## config.mk

```make
export PLATFORM = ihp-sg13g2
export DESIGN_NAME = dds_phase_gen
export DESIGN_NICKNAME = d
export VERILOG_FILES = /design/src/rtl/dds_pkg.sv /design/src/rtl/dds_wave_shaper.sv /design/src/rtl/dds_phase_gen.sv
export SDC_FILE = /design/constraint.sdc
export NUM_CORES = 1
export LEC_CHECK = 0
export ABC_AREA = 0
export ABC_CLOCK_PERIOD_IN_PS = 5300
export BUFFER_PORTS_ARGS = -buffer_cell sg13g2_buf_2
export CAP_MARGIN = 20
export CELL_PAD_IN_SITES_DETAIL_PLACEMENT = 1
export CELL_PAD_IN_SITES_GLOBAL_PLACEMENT = 1
export CORE_MARGIN = 25
export CORE_UTILIZATION = 50
export CTS_CLUSTER_SIZE = 5
export DETAILED_ROUTE_END_ITERATION = 16
export PLACE_DENSITY = 0.88
export SLEW_MARGIN = 20
export SYNTH_ARGS = -nofsm -noshare
export SYNTH_HDL_FRONTEND = slang
export SYNTH_SLANG_ARGS = --single-unit
```

## constraint.sdc

```tcl
create_clock -name Fg_CLK -period 5.3 [get_ports Fg_CLK]
set_input_delay 0.265 -clock Fg_CLK [delete_from_list [all_inputs] [get_ports Fg_CLK]]
set_output_delay 0.265 -clock Fg_CLK [all_outputs]
set_load 0.02 [all_outputs]
```

## src/rtl/dds_pkg.sv

```systemverilog
// rtl/dds_pkg.sv - shared codes and constants for the DDS phase generator
package dds_pkg;

    typedef enum logic [1:0] {
        WAVE_SAW    = 2'd0,
        WAVE_SQUARE = 2'd1,
        WAVE_TRI    = 2'd2,
        WAVE_DC     = 2'd3
    } waveSel_t;

    typedef enum logic [1:0] {
        S_WAIT   = 2'd0,
        S_RUN    = 2'd1,
        S_RESYNC = 2'd2
    } ddsState_t;

    localparam logic [2:0] MODE_STOP = 3'd0;

    // Offset-binary zero for a sample of the given width
    function automatic logic [31:0] midscale(input int unsigned width);
        return 32'd1 << (width - 1);
    endfunction

endpackage

```

## src/rtl/dds_wave_shaper.sv

```systemverilog
// rtl/dds_wave_shaper.sv - registered phase-to-sample shaping stage with valid/wrap flags
module dds_wave_shaper
    import dds_pkg::*;
#(
    parameter int DATA_W = 12
) (
    input  logic              Fg_CLK,
    input  logic              Fg_RESETn,
    input  logic              iFlush,
    input  logic              iValid,
    input  logic              iWrap,
    input  logic [DATA_W-1:0] iPhase,
    input  logic [1:0]        iWaveSel,
    output logic [DATA_W-1:0] oSample,
    output logic              oSampleValid,
    output logic              oCycleWrap
);

    localparam logic [DATA_W-1:0] MID = DATA_W'(midscale(DATA_W));

    logic [DATA_W-1:0] ramp;
    logic [DATA_W-1:0] shaped;

    always_comb begin
        ramp   = {iPhase[DATA_W-2:0], 1'b0};
        shaped = MID;
        case (waveSel_t'(iWaveSel))
            WAVE_SAW:    shaped = iPhase;
            WAVE_SQUARE: shaped = iPhase[DATA_W-1] ? '0 : '1;
            WAVE_TRI:    shaped = iPhase[DATA_W-1] ? ~ramp : ramp;
            default:     shaped = MID;
        endcase
    end

    always_ff @(posedge Fg_CLK or negedge Fg_RESETn) begin
        if (!Fg_RESETn) begin
            oSample      <= MID;
            oSampleValid <= 1'b0;
            oCycleWrap   <= 1'b0;
        end else if (iFlush) begin
            oSample      <= MID;
            oSampleValid <= 1'b0;
            oCycleWrap   <= 1'b0;
        end else begin
            oSampleValid <= iValid;
            oCycleWrap   <= iValid & iWrap;
            if (iValid) begin
                oSample <= shaped;
            end
        end
    end

endmodule

```

## src/rtl/dds_phase_gen.sv

```systemverilog
// rtl/dds_phase_gen.sv - strobe-driven phase accumulator with run/resync control and tune shadowing
module dds_phase_gen
    import dds_pkg::*;
#(
    parameter int PHASE_W = 24,
    parameter int DATA_W  = 12
) (
    input  logic               Fg_CLK,
    input  logic               Fg_RESETn,
    input  logic               DDSEnable,
    input  logic               DDSReady,
    input  logic [2:0]         DDSMode,
    input  logic [PHASE_W-1:0] iTuneWord,
    input  logic               iTuneLoad,
    input  logic [1:0]         iWaveSel,
    output logic [DATA_W-1:0]  oSample,
    output logic               oSampleValid,
    output logic               oCycleWrap,
    output logic               oBusy
);

    ddsState_t          state;
    ddsState_t          nextState;
    logic               resyncCnt;
    logic [2:0]         modePrev;
    logic [PHASE_W-1:0] tuneShadow;
    logic [PHASE_W-1:0] tuneActive;
    logic [PHASE_W-1:0] phase;
    logic               phaseValid;
    logic               phaseWrap;
    logic [PHASE_W:0]   phaseSum;
    logic               stopReq;
    logic               flush;
    logic               accept;
    logic               carry;

    always_comb begin
        nextState = state;
        stopReq   = (DDSMode == MODE_STOP) || !DDSReady;
        case (state)
            S_WAIT:   if (!stopReq) nextState = S_RUN;
            S_RUN: begin
                if (stopReq)                    nextState = S_WAIT;
                else if (DDSMode != modePrev)   nextState = S_RESYNC;
            end
            S_RESYNC: begin
                if (stopReq)        nextState = S_WAIT;
                else if (resyncCnt) nextState = S_RUN;
            end
            default:  nextState = S_WAIT;
        endcase
    end

    // The cycle that leaves S_RUN already flushes, so a strobe or sample in flight never escapes
    assign flush    = (state != S_RUN) || (nextState != S_RUN);
    assign accept   = !flush && DDSEnable;
    assign phaseSum = {1'b0, phase} + {1'b0, tuneActive};
    assign carry    = phaseSum[PHASE_W];
    assign oBusy    = (state == S_RUN);

    always_ff @(posedge Fg_CLK or negedge Fg_RESETn) begin
        if (!Fg_RESETn) begin
            state     <= S_WAIT;
            resyncCnt <= 1'b0;
            modePrev  <= MODE_STOP;
        end else begin
            state     <= nextState;
            resyncCnt <= (state == S_RESYNC);
            modePrev  <= DDSMode;
        end
    end

    // A new word only takes effect at a cycle boundary or while the generator is idle
    always_ff @(posedge Fg_CLK or negedge Fg_RESETn) begin
        if (!Fg_RESETn) begin
            tuneShadow <= '0;
            tuneActive <= '0;
        end else begin
            if (iTuneLoad) begin
                tuneShadow <= iTuneWord;
            end
            if (flush) begin
                tuneActive <= tuneShadow;
            end else if (accept && carry) begin
                tuneActive <= iTuneLoad ? iTuneWord : tuneShadow;
            end
        end
    end

    always_ff @(posedge Fg_CLK or negedge Fg_RESETn) begin
        if (!Fg_RESETn) begin
            phase      <= '0;
            phaseValid <= 1'b0;
            phaseWrap  <= 1'b0;
        end else if (flush) begin
            phase      <= '0;
            phaseValid <= 1'b0;
            phaseWrap  <= 1'b0;
        end else begin
            phaseValid <= accept;
            phaseWrap  <= accept & carry;
            if (accept) begin
                phase <= phaseSum[PHASE_W-1:0];
            end
        end
    end

    dds_wave_shaper #(
        .DATA_W(DATA_W)
    ) uShaper (
        .Fg_CLK      (Fg_CLK),
        .Fg_RESETn   (Fg_RESETn),
        .iFlush      (flush),
        .iValid      (phaseValid),
        .iWrap       (phaseWrap),
        .iPhase      (phase[PHASE_W-1 -: DATA_W]),
        .iWaveSel    (iWaveSel),
        .oSample     (oSample),
        .oSampleValid(oSampleValid),
        .oCycleWrap  (oCycleWrap)
    );

endmodule

```

==> results of run 1 <==
worst max-delay path by stage:
| stage | from | endpoint | slack, ps | depth (start not counted) |
|---|---|---|---|---|
| finish | phase[4]$_DFFE_PN0P_ | tuneActive[3]$_DFFE_PN0P_ | 2720 | 14 |
| global route | phase[5]$_DFFE_PN0P_ | tuneActive[4]$_DFFE_PN0P_ | 2430 | 14 |
| CTS | phase[5]$_DFFE_PN0P_ | tuneActive[3]$_DFFE_PN0P_ | 2720 | 14 |
| detailed placement | phase[5]$_DFFE_PN0P_ | tuneActive[3]$_DFFE_PN0P_ | 2740 | 14 |
| global placement | tuneActive[3]$_DFFE_PN0P_ | tuneActive[5]$_DFFE_PN0P_ | 2870 | 14 |
| floorplan | phase[7]$_DFFE_PN0P_ | phase[21]$_DFFE_PN0P_ | 3620 | 12 |
placed cells by master, fill, tap and decap left out, drive strengths merged, types with 8 or more instances in the layout:
| cell | count |
|---|---|
| nor2b | 22 |
| nor3 | 25 |
| dfrbpq | 94 |
| and2 | 16 |
| buf | 114 |
| nand3 | 13 |
| xor2 | 20 |
| xnor2 | 35 |
| nor2 | 78 |
| nand2b | 8 |
| o21ai | 77 |
| a21oi | 43 |
| nand2 | 63 |
| mux2 | 28 |
| inv | 25 |
layout make-up:
type | count | area [um2] | share of cell area [%]
sequential | 94 | 4600 | 42.1
clock inverter | 2 | 10.9 | 0.0995
timing repair buffer | 97 | 791 | 7.23
inverter | 23 | 125 | 1.14
clock buffer | 17 | 749 | 6.85
multi-input combinational | 467 | 4660 | 42.6
cell families (layout without fill, tap and decap cells):
group	after synthesis	after routing	share of synthesized area [%]
AO/OA/AOI/OAI	133	133	12.7
multiplexers	28	28	5.13
XOR/XNOR	55	55	8.06
buffers and inverters	76	139	6.45
flip-flops	94	94	46.5
AND/OR/NAND/NOR	251	251	21.2
flip-flops by register name, indices dropped and copies added (netlist names):
signal and flops:
tuneShadow 24, phase 24, tuneActive 24, uShaper.oSampleValid 1
resyncCnt 1, uShaper.oCycleWrap 1, state 2, phaseValid 1
phaseWrap 1, modePrev 3, uShaper.oSample 12
synth_stat cells:
library cell / number
nand2_1: 62
nor2_1: 78
dfrbpq_1: 94
a22oi_1: 4
a21oi_2: 1
mux2_1: 28
buf_1: 37
nor4_1: 3
nand2b_1: 8
a221oi_1: 4
and3_1: 5
buf_8: 5
nand3_1: 13
and4_1: 1
or3_1: 5
inv_1: 23
buf_2: 6
or2_1: 5
nand4_1: 2
o21ai_1: 77
a21o_1: 5
or4_1: 1
and2_1: 16
nor3_1: 25
buf_4: 5
nor2b_1: 22
a21oi_1: 42
xnor2_1: 35
nand2_2: 1
nand3b_1: 4
xor2_1: 20
worst max-delay path, cell delays in order, from the launching register on:
cell,delay (ps)
dfrbpq_1,250
nand2_2,90
a221oi_1,200
o21ai_1,120
nand2b_1,140
a21o_1,150
a21oi_2,80
o21ai_1,170
o21ai_1,100
nand4_1,370
buf_1,240
buf_1,170
buf_1,170
nor2b_1,110
o21ai_1,100
power by group through the flow:
stage / clock network [W] / registers [W] / logic [W]
floorplan: 0 / 0.00102 / 0.0000972
global placement: 0 / 0.00103 / 0.000119
detailed placement: 0 / 0.00104 / 0.000126
CTS: 0.000677 / 0.00103 / 0.000128
global route: 0.000704 / 0.00103 / 0.000143
finish: 0.000666 / 0.00103 / 0.000128
stage by stage:
stage | area [um2] | hold WS (ps)
floorplan | 9900 | 241
global placement | 10200 | 247
detailed placement | 10200 | 257
CTS | 10900 | 60.5
global route | 10900 | 50.4
finish | 10900 | 76.3
layer usage:
layer / wire length, um / global-route usage [%] / share of wire, % / vias to the layer above
Metal5: 5 / 0 / 0.025 / -
Metal4: 362 / 0.257 / 1.8 / 2
Metal3: 7970 / 10.6 / 40 / 60
Metal2: 11400 / 20.0 / 58 / 2098
Metal1: - / - / - / 2315
==> reports/results.ini, run 1 <==
[status]
status=finished, violations left
violations=fanout limit

[detailed_routing]
dr.pass1.iters=6
drtIter0Drc=212
routed-via-count=4475
routedWlPerCell_um=28.2
via_per_inst=6.39
drt_wl_total_um=19700
drc=0
postRouteAntennaNets=0

[setup_path]
end_kind=flop
startpoint_type=flop
worstSetupPathType=reg -> reg
critical_path_required_ps=5460
r2r_cells=14
reg2reg_setup_slack_ps=2720
cp_max_fo=8
regToRegEndpoint=tuneActive[3]$_DFFE_PN0P_
critPathArrivalTime_ps=2740
rr_startpoint=phase[4]$_DFFE_PN0P_

[sta]
drv_slew=0
grt_setup_unrepaired=no
worst_pin_slew_ps=373
finalHoldViolCount=0
clock_skew_ps=3.68
drv_fanout=1
min_period_over_period_pct=48.7
setup_viol=0
setup_ws_ps=2720
setup_tns_ps=0
fmax_mhz=387
min_period_ps=2580
relSlewSlack_pct=85.1

[synth]
synth_seq_cells=94
yosys_warnings=1
ys_seq_area_share_pct=46.5
netlist_area_um2=9900
syn_nets=671
synth_area_leader_cell=dfrbpq_1
synth_cells=637
syn_avg_cell_area_um2=15.5
synth_top_area_share_pct=46.5
synthDistinctLibCells=31
synthTopCellsByArea=dfrbpq_1 46%, o21ai_1 7.1%, nor2_1 5.7%

[global_routing]
grt_max_degree=17
grt_pass1_vias=4772
antenna_found_initial=0
grt.overflow.total=0
grt_usage_pct=7.44
grt_pass1_wl_um=31900

[die]
nWellTaps=0
start_util_pct=51.9
die_h_um=191
core-area_um2=19100
fp-row-count=36
dieArea_um2=36400
io-pin-count=49
die_x_um=191

[placement]
port_buffers=48
place_congestion=0.492
dp_hpwl_um=15100
place_ws_ps=2740
dp.cells=681

[cells_and_area]
drive_gt1_share_pct=9.57
stdcell_count=700
diodes=0
layout.nets=734
area_growth_pct=10.5
fin_util_pct=57.4
fillers=1279

[flow_run]
cap_viol_max_count=0

[min_path]
hold_depth=1
holdCritStartpoint=DDSMode[1]
hold_path_end=modePrev[1]$_DFF_PN0_
min_path_type=in -> reg

[pwr]
p_clk_share_pct=36.6
finalPower_w=0.00182
peakVddDrop_mv=2.25
combPwrFrac_pct=7.0
power.internal_w=0.00151
leakagePower_nw=501
seqPwrFrac_pct=56.4
power_per_cell_area_nw_per_um2=167
p_sw_w=0.000312
switching_share_pct=17.1

[clock_network]
cts_max_level=4
ctsHoldBuffers=0
clock_path_buffers=2
cts_made_buffers=17
cts_tree=done
cts_setup_buffers=0
clock-sinks=94
clock-root-buffer=buf_8
cts_resized=0
insertion_delay_ps=300
path_clk_slew_ps=30

(Power assumes the default switching activity.)
==> run 2, diff against run 1 <==
--- a/config.mk
+++ b/config.mk
@@ -6,16 +6,16 @@
 export NUM_CORES = 1
 export LEC_CHECK = 0
 export ABC_AREA = 0
-export ABC_CLOCK_PERIOD_IN_PS = 5300
+export ABC_CLOCK_PERIOD_IN_PS = 2300
 export BUFFER_PORTS_ARGS = -buffer_cell sg13g2_buf_2
 export CAP_MARGIN = 20
 export CELL_PAD_IN_SITES_DETAIL_PLACEMENT = 1
 export CELL_PAD_IN_SITES_GLOBAL_PLACEMENT = 1
 export CORE_MARGIN = 25
-export CORE_UTILIZATION = 50
+export CORE_UTILIZATION = 43
 export CTS_CLUSTER_SIZE = 5
 export DETAILED_ROUTE_END_ITERATION = 16
-export PLACE_DENSITY = 0.88
+export PLACE_DENSITY = 0.81
 export SLEW_MARGIN = 20
 export SYNTH_ARGS = -nofsm -noshare
 export SYNTH_HDL_FRONTEND = slang
==> constraint.sdc (replaced) <==
create_clock -name Fg_CLK -period 2.3 [get_ports Fg_CLK]
set_input_delay 0.115 -clock Fg_CLK [delete_from_list [all_inputs] [get_ports Fg_CLK]]
set_output_delay 0.115 -clock Fg_CLK [all_outputs]
set_load 0.02 [all_outputs]
==> reports/results.ini, run 2 (synthesis gave the netlist of run 1 again) <==
[setup_path]
critPathArrivalTime_ps=2250
crit_buf_inv=2
critical_path_required_ps=2470
cpLargestDelayFamily=compound AO/OA/AOI/OAI gates
slowest_stage=dfrbpq_1
cp_cell_sequence=nor2_1 > nor4_2 > o21ai_1 > nand2b_1 > a21o_1 > a21oi_2 > o21ai_1 > o21ai_1 > nand4_1 > buf_2 > buf_2 > o21ai_1 > o21ai_1
startpoint_type=flop
end_kind=flop
cp_max_fo=8
worstSetupPathType=reg -> reg
r2r_cells=13
path_depth=13
slowest_delay_ps=260
cp_common_cell=o21ai_1

[sta]
setup_ws_ps=213
clock_skew_ps=15.3
fmax_mhz=479
worst_pin_slew_ps=299
drv_slew=0
min_period_ps=2090
drv_fanout=1
finalHoldViolCount=0
setup_viol=0
min_period_over_period_pct=90.8
relSlewSlack_pct=88.1

[placement]
place_ws_ps=126
dp_hpwl_um=15100
placed_area_um2=10200
port_buffers=48
place_congestion=0.481

[global_routing]
grt_max_degree=17
grt_pass1_vias=4836
grt_pass1_wl_um=31800
antenna_found_initial=0
grt.overflow.total=0
grt_usage_pct=6.54

[clock_network]
cts_tree=done
clock-sinks=94
insertion_delay_ps=310
cts_max_level=4
path_clk_slew_ps=30
clock-root-buffer=buf_8
clock_path_buffers=2
cts_made_buffers=17

[detailed_routing]
routed-via-count=4444
drc=0
drtIter0Drc=187
drt_wl_total_um=19600
via_per_inst=6.23
routedWlPerCell_um=27.4
postRouteAntennaNets=0
dr.pass1.iters=4

[cells_and_area]
layout.nets=747
final_area_um2=11100
area_growth_pct=12.3
reg_top3=phase x24, tuneActive x24, tuneShadow x24
layout_commonest_cell=dfrbpq_1
diodes=0
layout.cells.most_common_list=94 x dfrbpq_1, 78 x nor2_1, 77 x o21ai_1, 62 x nand2_1, 52 x buf_2
fin_util_pct=49.9
drive_gt1_share_pct=10.1

[pwr]
power_per_cell_area_nw_per_um2=379
peakVddDrop_mv=8.29
leakagePower_nw=697

[die]
io-pin-count=49
die_h_um=202
fp-row-count=39
dieArea_um2=40700
core-area_um2=22300
die_x_um=202
start_util_pct=44.4
nWellTaps=0

[min_path]
hold_depth=2
min_path_type=in -> reg

[status]
status=finished, violations left
violations=fanout limit

[flow_run]
cap_viol_max_count=0

## run 2: layer usage
| metal | global-route usage, % | vias to the layer above | routed length (um) |
|---|---|---|---|
| Metal2 | 17.7 | 2039 | 11600 |
| Metal5 | 0 | - | 0 |
| Metal1 | - | 2337 | - |
| Metal4 | 0 | 0 | 319 |
| Metal3 | 9.34 | 68 | 7680 |
## run 2: cell type report
type	count	area, um2
Timing Repair Buffer	110	956
Sequential cell	94	4600
Inverter	23	125
Clock inverter	2	10.9
Fill cell	1503	11200
Multi-Input combinational cell	467	4670
Clock buffer	17	749
## run 2: timing repair
item / 4_1_cts / 5_1_grt
setup endpoints to repair: 0 / 19
endpoints found under the hold margin: 5 / 3
hold buffers: 4 / 3
setup buffers: 0 / 3
resized for setup: 0 / 4
## run 2: final timing paths
kind | slack [ps] | to | from
max | 210 | tuneActive[17]$_DFFE_PN0P_ | phase[7]$_DFFE_PN0P_
min | 30 | tuneShadow[12]$_DFF_PN0_ | iTuneWord[12]
max reg2reg | 210 | tuneActive[17]$_DFFE_PN0P_ | phase[7]$_DFFE_PN0P_
min reg2reg | 260 | uShaper.oCycleWrap$_DFF_PN0_ | phaseWrap$_DFF_PN0_
max in group asynchronous | 1490 | uShaper.oSample[1]$_DFFE_PN0P_ | Fg_RESETn
min in group asynchronous | 40 | tuneActive[2]$_DFFE_PN0P_ | Fg_RESETn
## run 2: through the flow
| step | power, W | setup TNS [ps] | std cells | hold WS (ps) |
|---|---|---|---|---|
| floorplan | 0.00257 | 0 | 637 | 147 |
| global placement | 0.00265 | 0 | 684 | 227 |
| detailed placement | 0.00268 | 0 | 684 | 226 |
| CTS | 0.00424 | 0 | 707 | 0.591 |
| global route | 0.00434 | -11.6 | 713 | 13.9 |
| finish | 0.00421 | 0 | 713 | 26.7 |
## run 2: report_power, final
part           switching [W]  internal (W)
registers          0.0000656       0.00230
clock network       0.000495       0.00104
logic               0.000160      0.000140
total               0.000721       0.00349
==> run 3, diff against run 2 <==
--- a/config.mk
+++ b/config.mk
@@ -6,16 +6,16 @@
 export NUM_CORES = 1
 export LEC_CHECK = 0
 export ABC_AREA = 0
-export ABC_CLOCK_PERIOD_IN_PS = 2300
+export ABC_CLOCK_PERIOD_IN_PS = 2200
 export BUFFER_PORTS_ARGS = -buffer_cell sg13g2_buf_2
 export CAP_MARGIN = 20
 export CELL_PAD_IN_SITES_DETAIL_PLACEMENT = 1
 export CELL_PAD_IN_SITES_GLOBAL_PLACEMENT = 1
 export CORE_MARGIN = 25
-export CORE_UTILIZATION = 43
+export CORE_UTILIZATION = 48
 export CTS_CLUSTER_SIZE = 5
 export DETAILED_ROUTE_END_ITERATION = 16
-export PLACE_DENSITY = 0.81
+export PLACE_DENSITY = 0.85
 export SLEW_MARGIN = 20
 export SYNTH_ARGS = -nofsm -noshare
 export SYNTH_HDL_FRONTEND = slang
==> constraint.sdc (replaced) <==
create_clock -name Fg_CLK -period 2.2 [get_ports Fg_CLK]
set_input_delay 0.11 -clock Fg_CLK [delete_from_list [all_inputs] [get_ports Fg_CLK]]
set_output_delay 0.11 -clock Fg_CLK [all_outputs]
set_load 0.02 [all_outputs]
==> reports/results.ini, run 3 (synthesis gave the netlist of run 1 again) <==
[clock_network]
clock-root-buffer=buf_8
clock-sinks=94
path_clk_slew_ps=30
cts_tree=done
cts_max_level=4
cts_made_buffers=17
insertion_delay_ps=300
clock_path_buffers=2

[cells_and_area]
fillers=1304
area_growth_pct=12.6
reg_top3=phase x24, tuneActive x24, tuneShadow x24
layout.nets=750
layout_commonest_cell=dfrbpq_1
drive_gt1_share_pct=10.5
diodes=0
final-seq-area_um2=4610
layout.cells.most_common_list=93 x dfrbpq_1, 78 x nor2_1, 77 x o21ai_1, 62 x nand2_1
multiInputGateArea_um2=4680

[die]
start_util_pct=49.5
io-pin-count=49
nWellTaps=0
die_h_um=194
core-area_um2=20000
die_x_um=194
fp-row-count=37
dieArea_um2=37500

[pwr]
power_per_cell_area_nw_per_um2=397
combPwrFrac_pct=7.3
power.internal_w=0.00365
p_sw_w=0.000780
peakVddDrop_mv=5.35
leakagePower_nw=558
p_clk_share_pct=36.7
switching_share_pct=17.6
finalPower_w=0.00443
seqPwrFrac_pct=56.0

[setup_path]
cp_max_fo=7
critPathArrivalTime_ps=2180
end_kind=flop
worstSetupPathType=reg -> reg
reg2reg_setup_slack_ps=180
startpoint_type=flop
critical_path_required_ps=2360

[global_routing]
grt_max_degree=17
grt_pass1_wl_um=32700
grt_usage_pct=7.55
grt.overflow.total=0
grt_pass1_vias=4870
antenna_found_initial=0

[sta]
setup_tns_ps=0
clock_skew_ps=10.3
drv_slew=0
fmax_mhz=495
relSlewSlack_pct=87.7
min_period_over_period_pct=91.7
finalHoldViolCount=0
drv_fanout=1
setup_ws_ps=182
worst_pin_slew_ps=308
min_period_ps=2020
setup_viol=0

[status]
status=finished, violations left
violations=fanout limit

[detailed_routing]
wl_metal3_um=8470
drc=0
postRouteAntennaNets=0
drtIter0Drc=203
drt-metal2-wl_um=11300
wl_metal4_um=413
via_per_inst=6.32
routedWlPerCell_um=28.2
routed-via-count=4524
drt_wl_total_um=20200
dr.pass1.iters=4

[placement]
port_buffers=48
dp_hpwl_um=15300
place_ws_ps=77.1
place_congestion=0.486

[min_path]
min_path_type=in -> reg

[flow_run]
cap_viol_max_count=0

==> run 3: changes by cell type in the layout (fill, tap and decap cells not counted) <==
cell,before,now
buf_1,51,53
buf_2,52,53
dfrbpq_1,94,93
dfrbpq_2,0,1
nor3_1,25,24
nor3_2,0,1
==> run 3: worst paths after layout <==
path                                 startpoint                            to  depth (start not counted)
min reg2reg                 phaseWrap$_DFF_PN0_  uShaper.oCycleWrap$_DFF_PN0_                          1
max reg2reg                phase[4]$_DFFE_PN0P_     tuneActive[5]$_DFFE_PN0P_                         13
max                        phase[4]$_DFFE_PN0P_     tuneActive[5]$_DFFE_PN0P_                         13
min                                iTuneWord[6]       tuneShadow[6]$_DFF_PN0_                          2
max in group asynchronous             Fg_RESETn     tuneActive[6]$_DFFE_PN0P_                          4
min in group asynchronous             Fg_RESETn            state[0]$_DFF_PN0_                          1
==> run 3: metal layers <==
| layer | vias up | part of all wire, % | track usage, % |
|---|---|---|---|
| Metal5 | - | 0 | 0 |
| Metal4 | 0 | 2.0 | 0.0720 |
| Metal3 | 68 | 42 | 11.4 |
| Metal2 | 2115 | 56 | 19.7 |
| Metal1 | 2341 | - | - |
==> run 3: through the flow <==
step / cell area, um2 / utilization, % / hold WS (ps) / cells
final: 11200 / 55.7 / 23.8 / 716
after floorplan: 9900 / - / 142 / 637
after CTS: 11100 / 55.5 / 2.45 / 713
after global placement: 10200 / 51.2 / 219 / 688
after global routing: 11200 / 55.7 / 6.38 / 716
after detailed placement: 10200 / 51.2 / 222 / 688
==> run 3: layout make-up <==
class	instances	share of cell area, %
Clock buffer	17	6.72
Clock inverter	2	0.0976
Inverter	23	1.12
Multi-Input combinational cell	467	42.0
Sequential cell	94	41.3
Timing Repair Buffer	113	8.79
==> run 3: power groups by stage <==
stage	clock, W	combinational, W	sequential [W]
after floorplan	0	0.000234	0.00246
after global placement	0	0.000292	0.00249
after detailed placement	0	0.000309	0.00250
after CTS	0.00165	0.000321	0.00248
after global routing	0.00172	0.000362	0.00249
final	0.00163	0.000324	0.00248
==> run 3: critical path, cell delays in order (launching register included) <==
cell,delay (ps)
dfrbpq_1,250
nand2_2,90
a221oi_1,180
o21ai_1,110
nand2b_1,120
a21o_1,150
a21oi_2,70
o21ai_1,120
o21ai_1,90
nand4_1,180
buf_2,150
buf_1,140
and2_1,110
o21ai_1,110
==> run 3: repair_timing <==
item | CTS | global route
gates resized for setup | 0 | 6
hold endpoints to repair | 7 | 1
setup endpoints to repair | 0 | 22
setup buffers | 0 | 2
hold buffers | 6 | 1
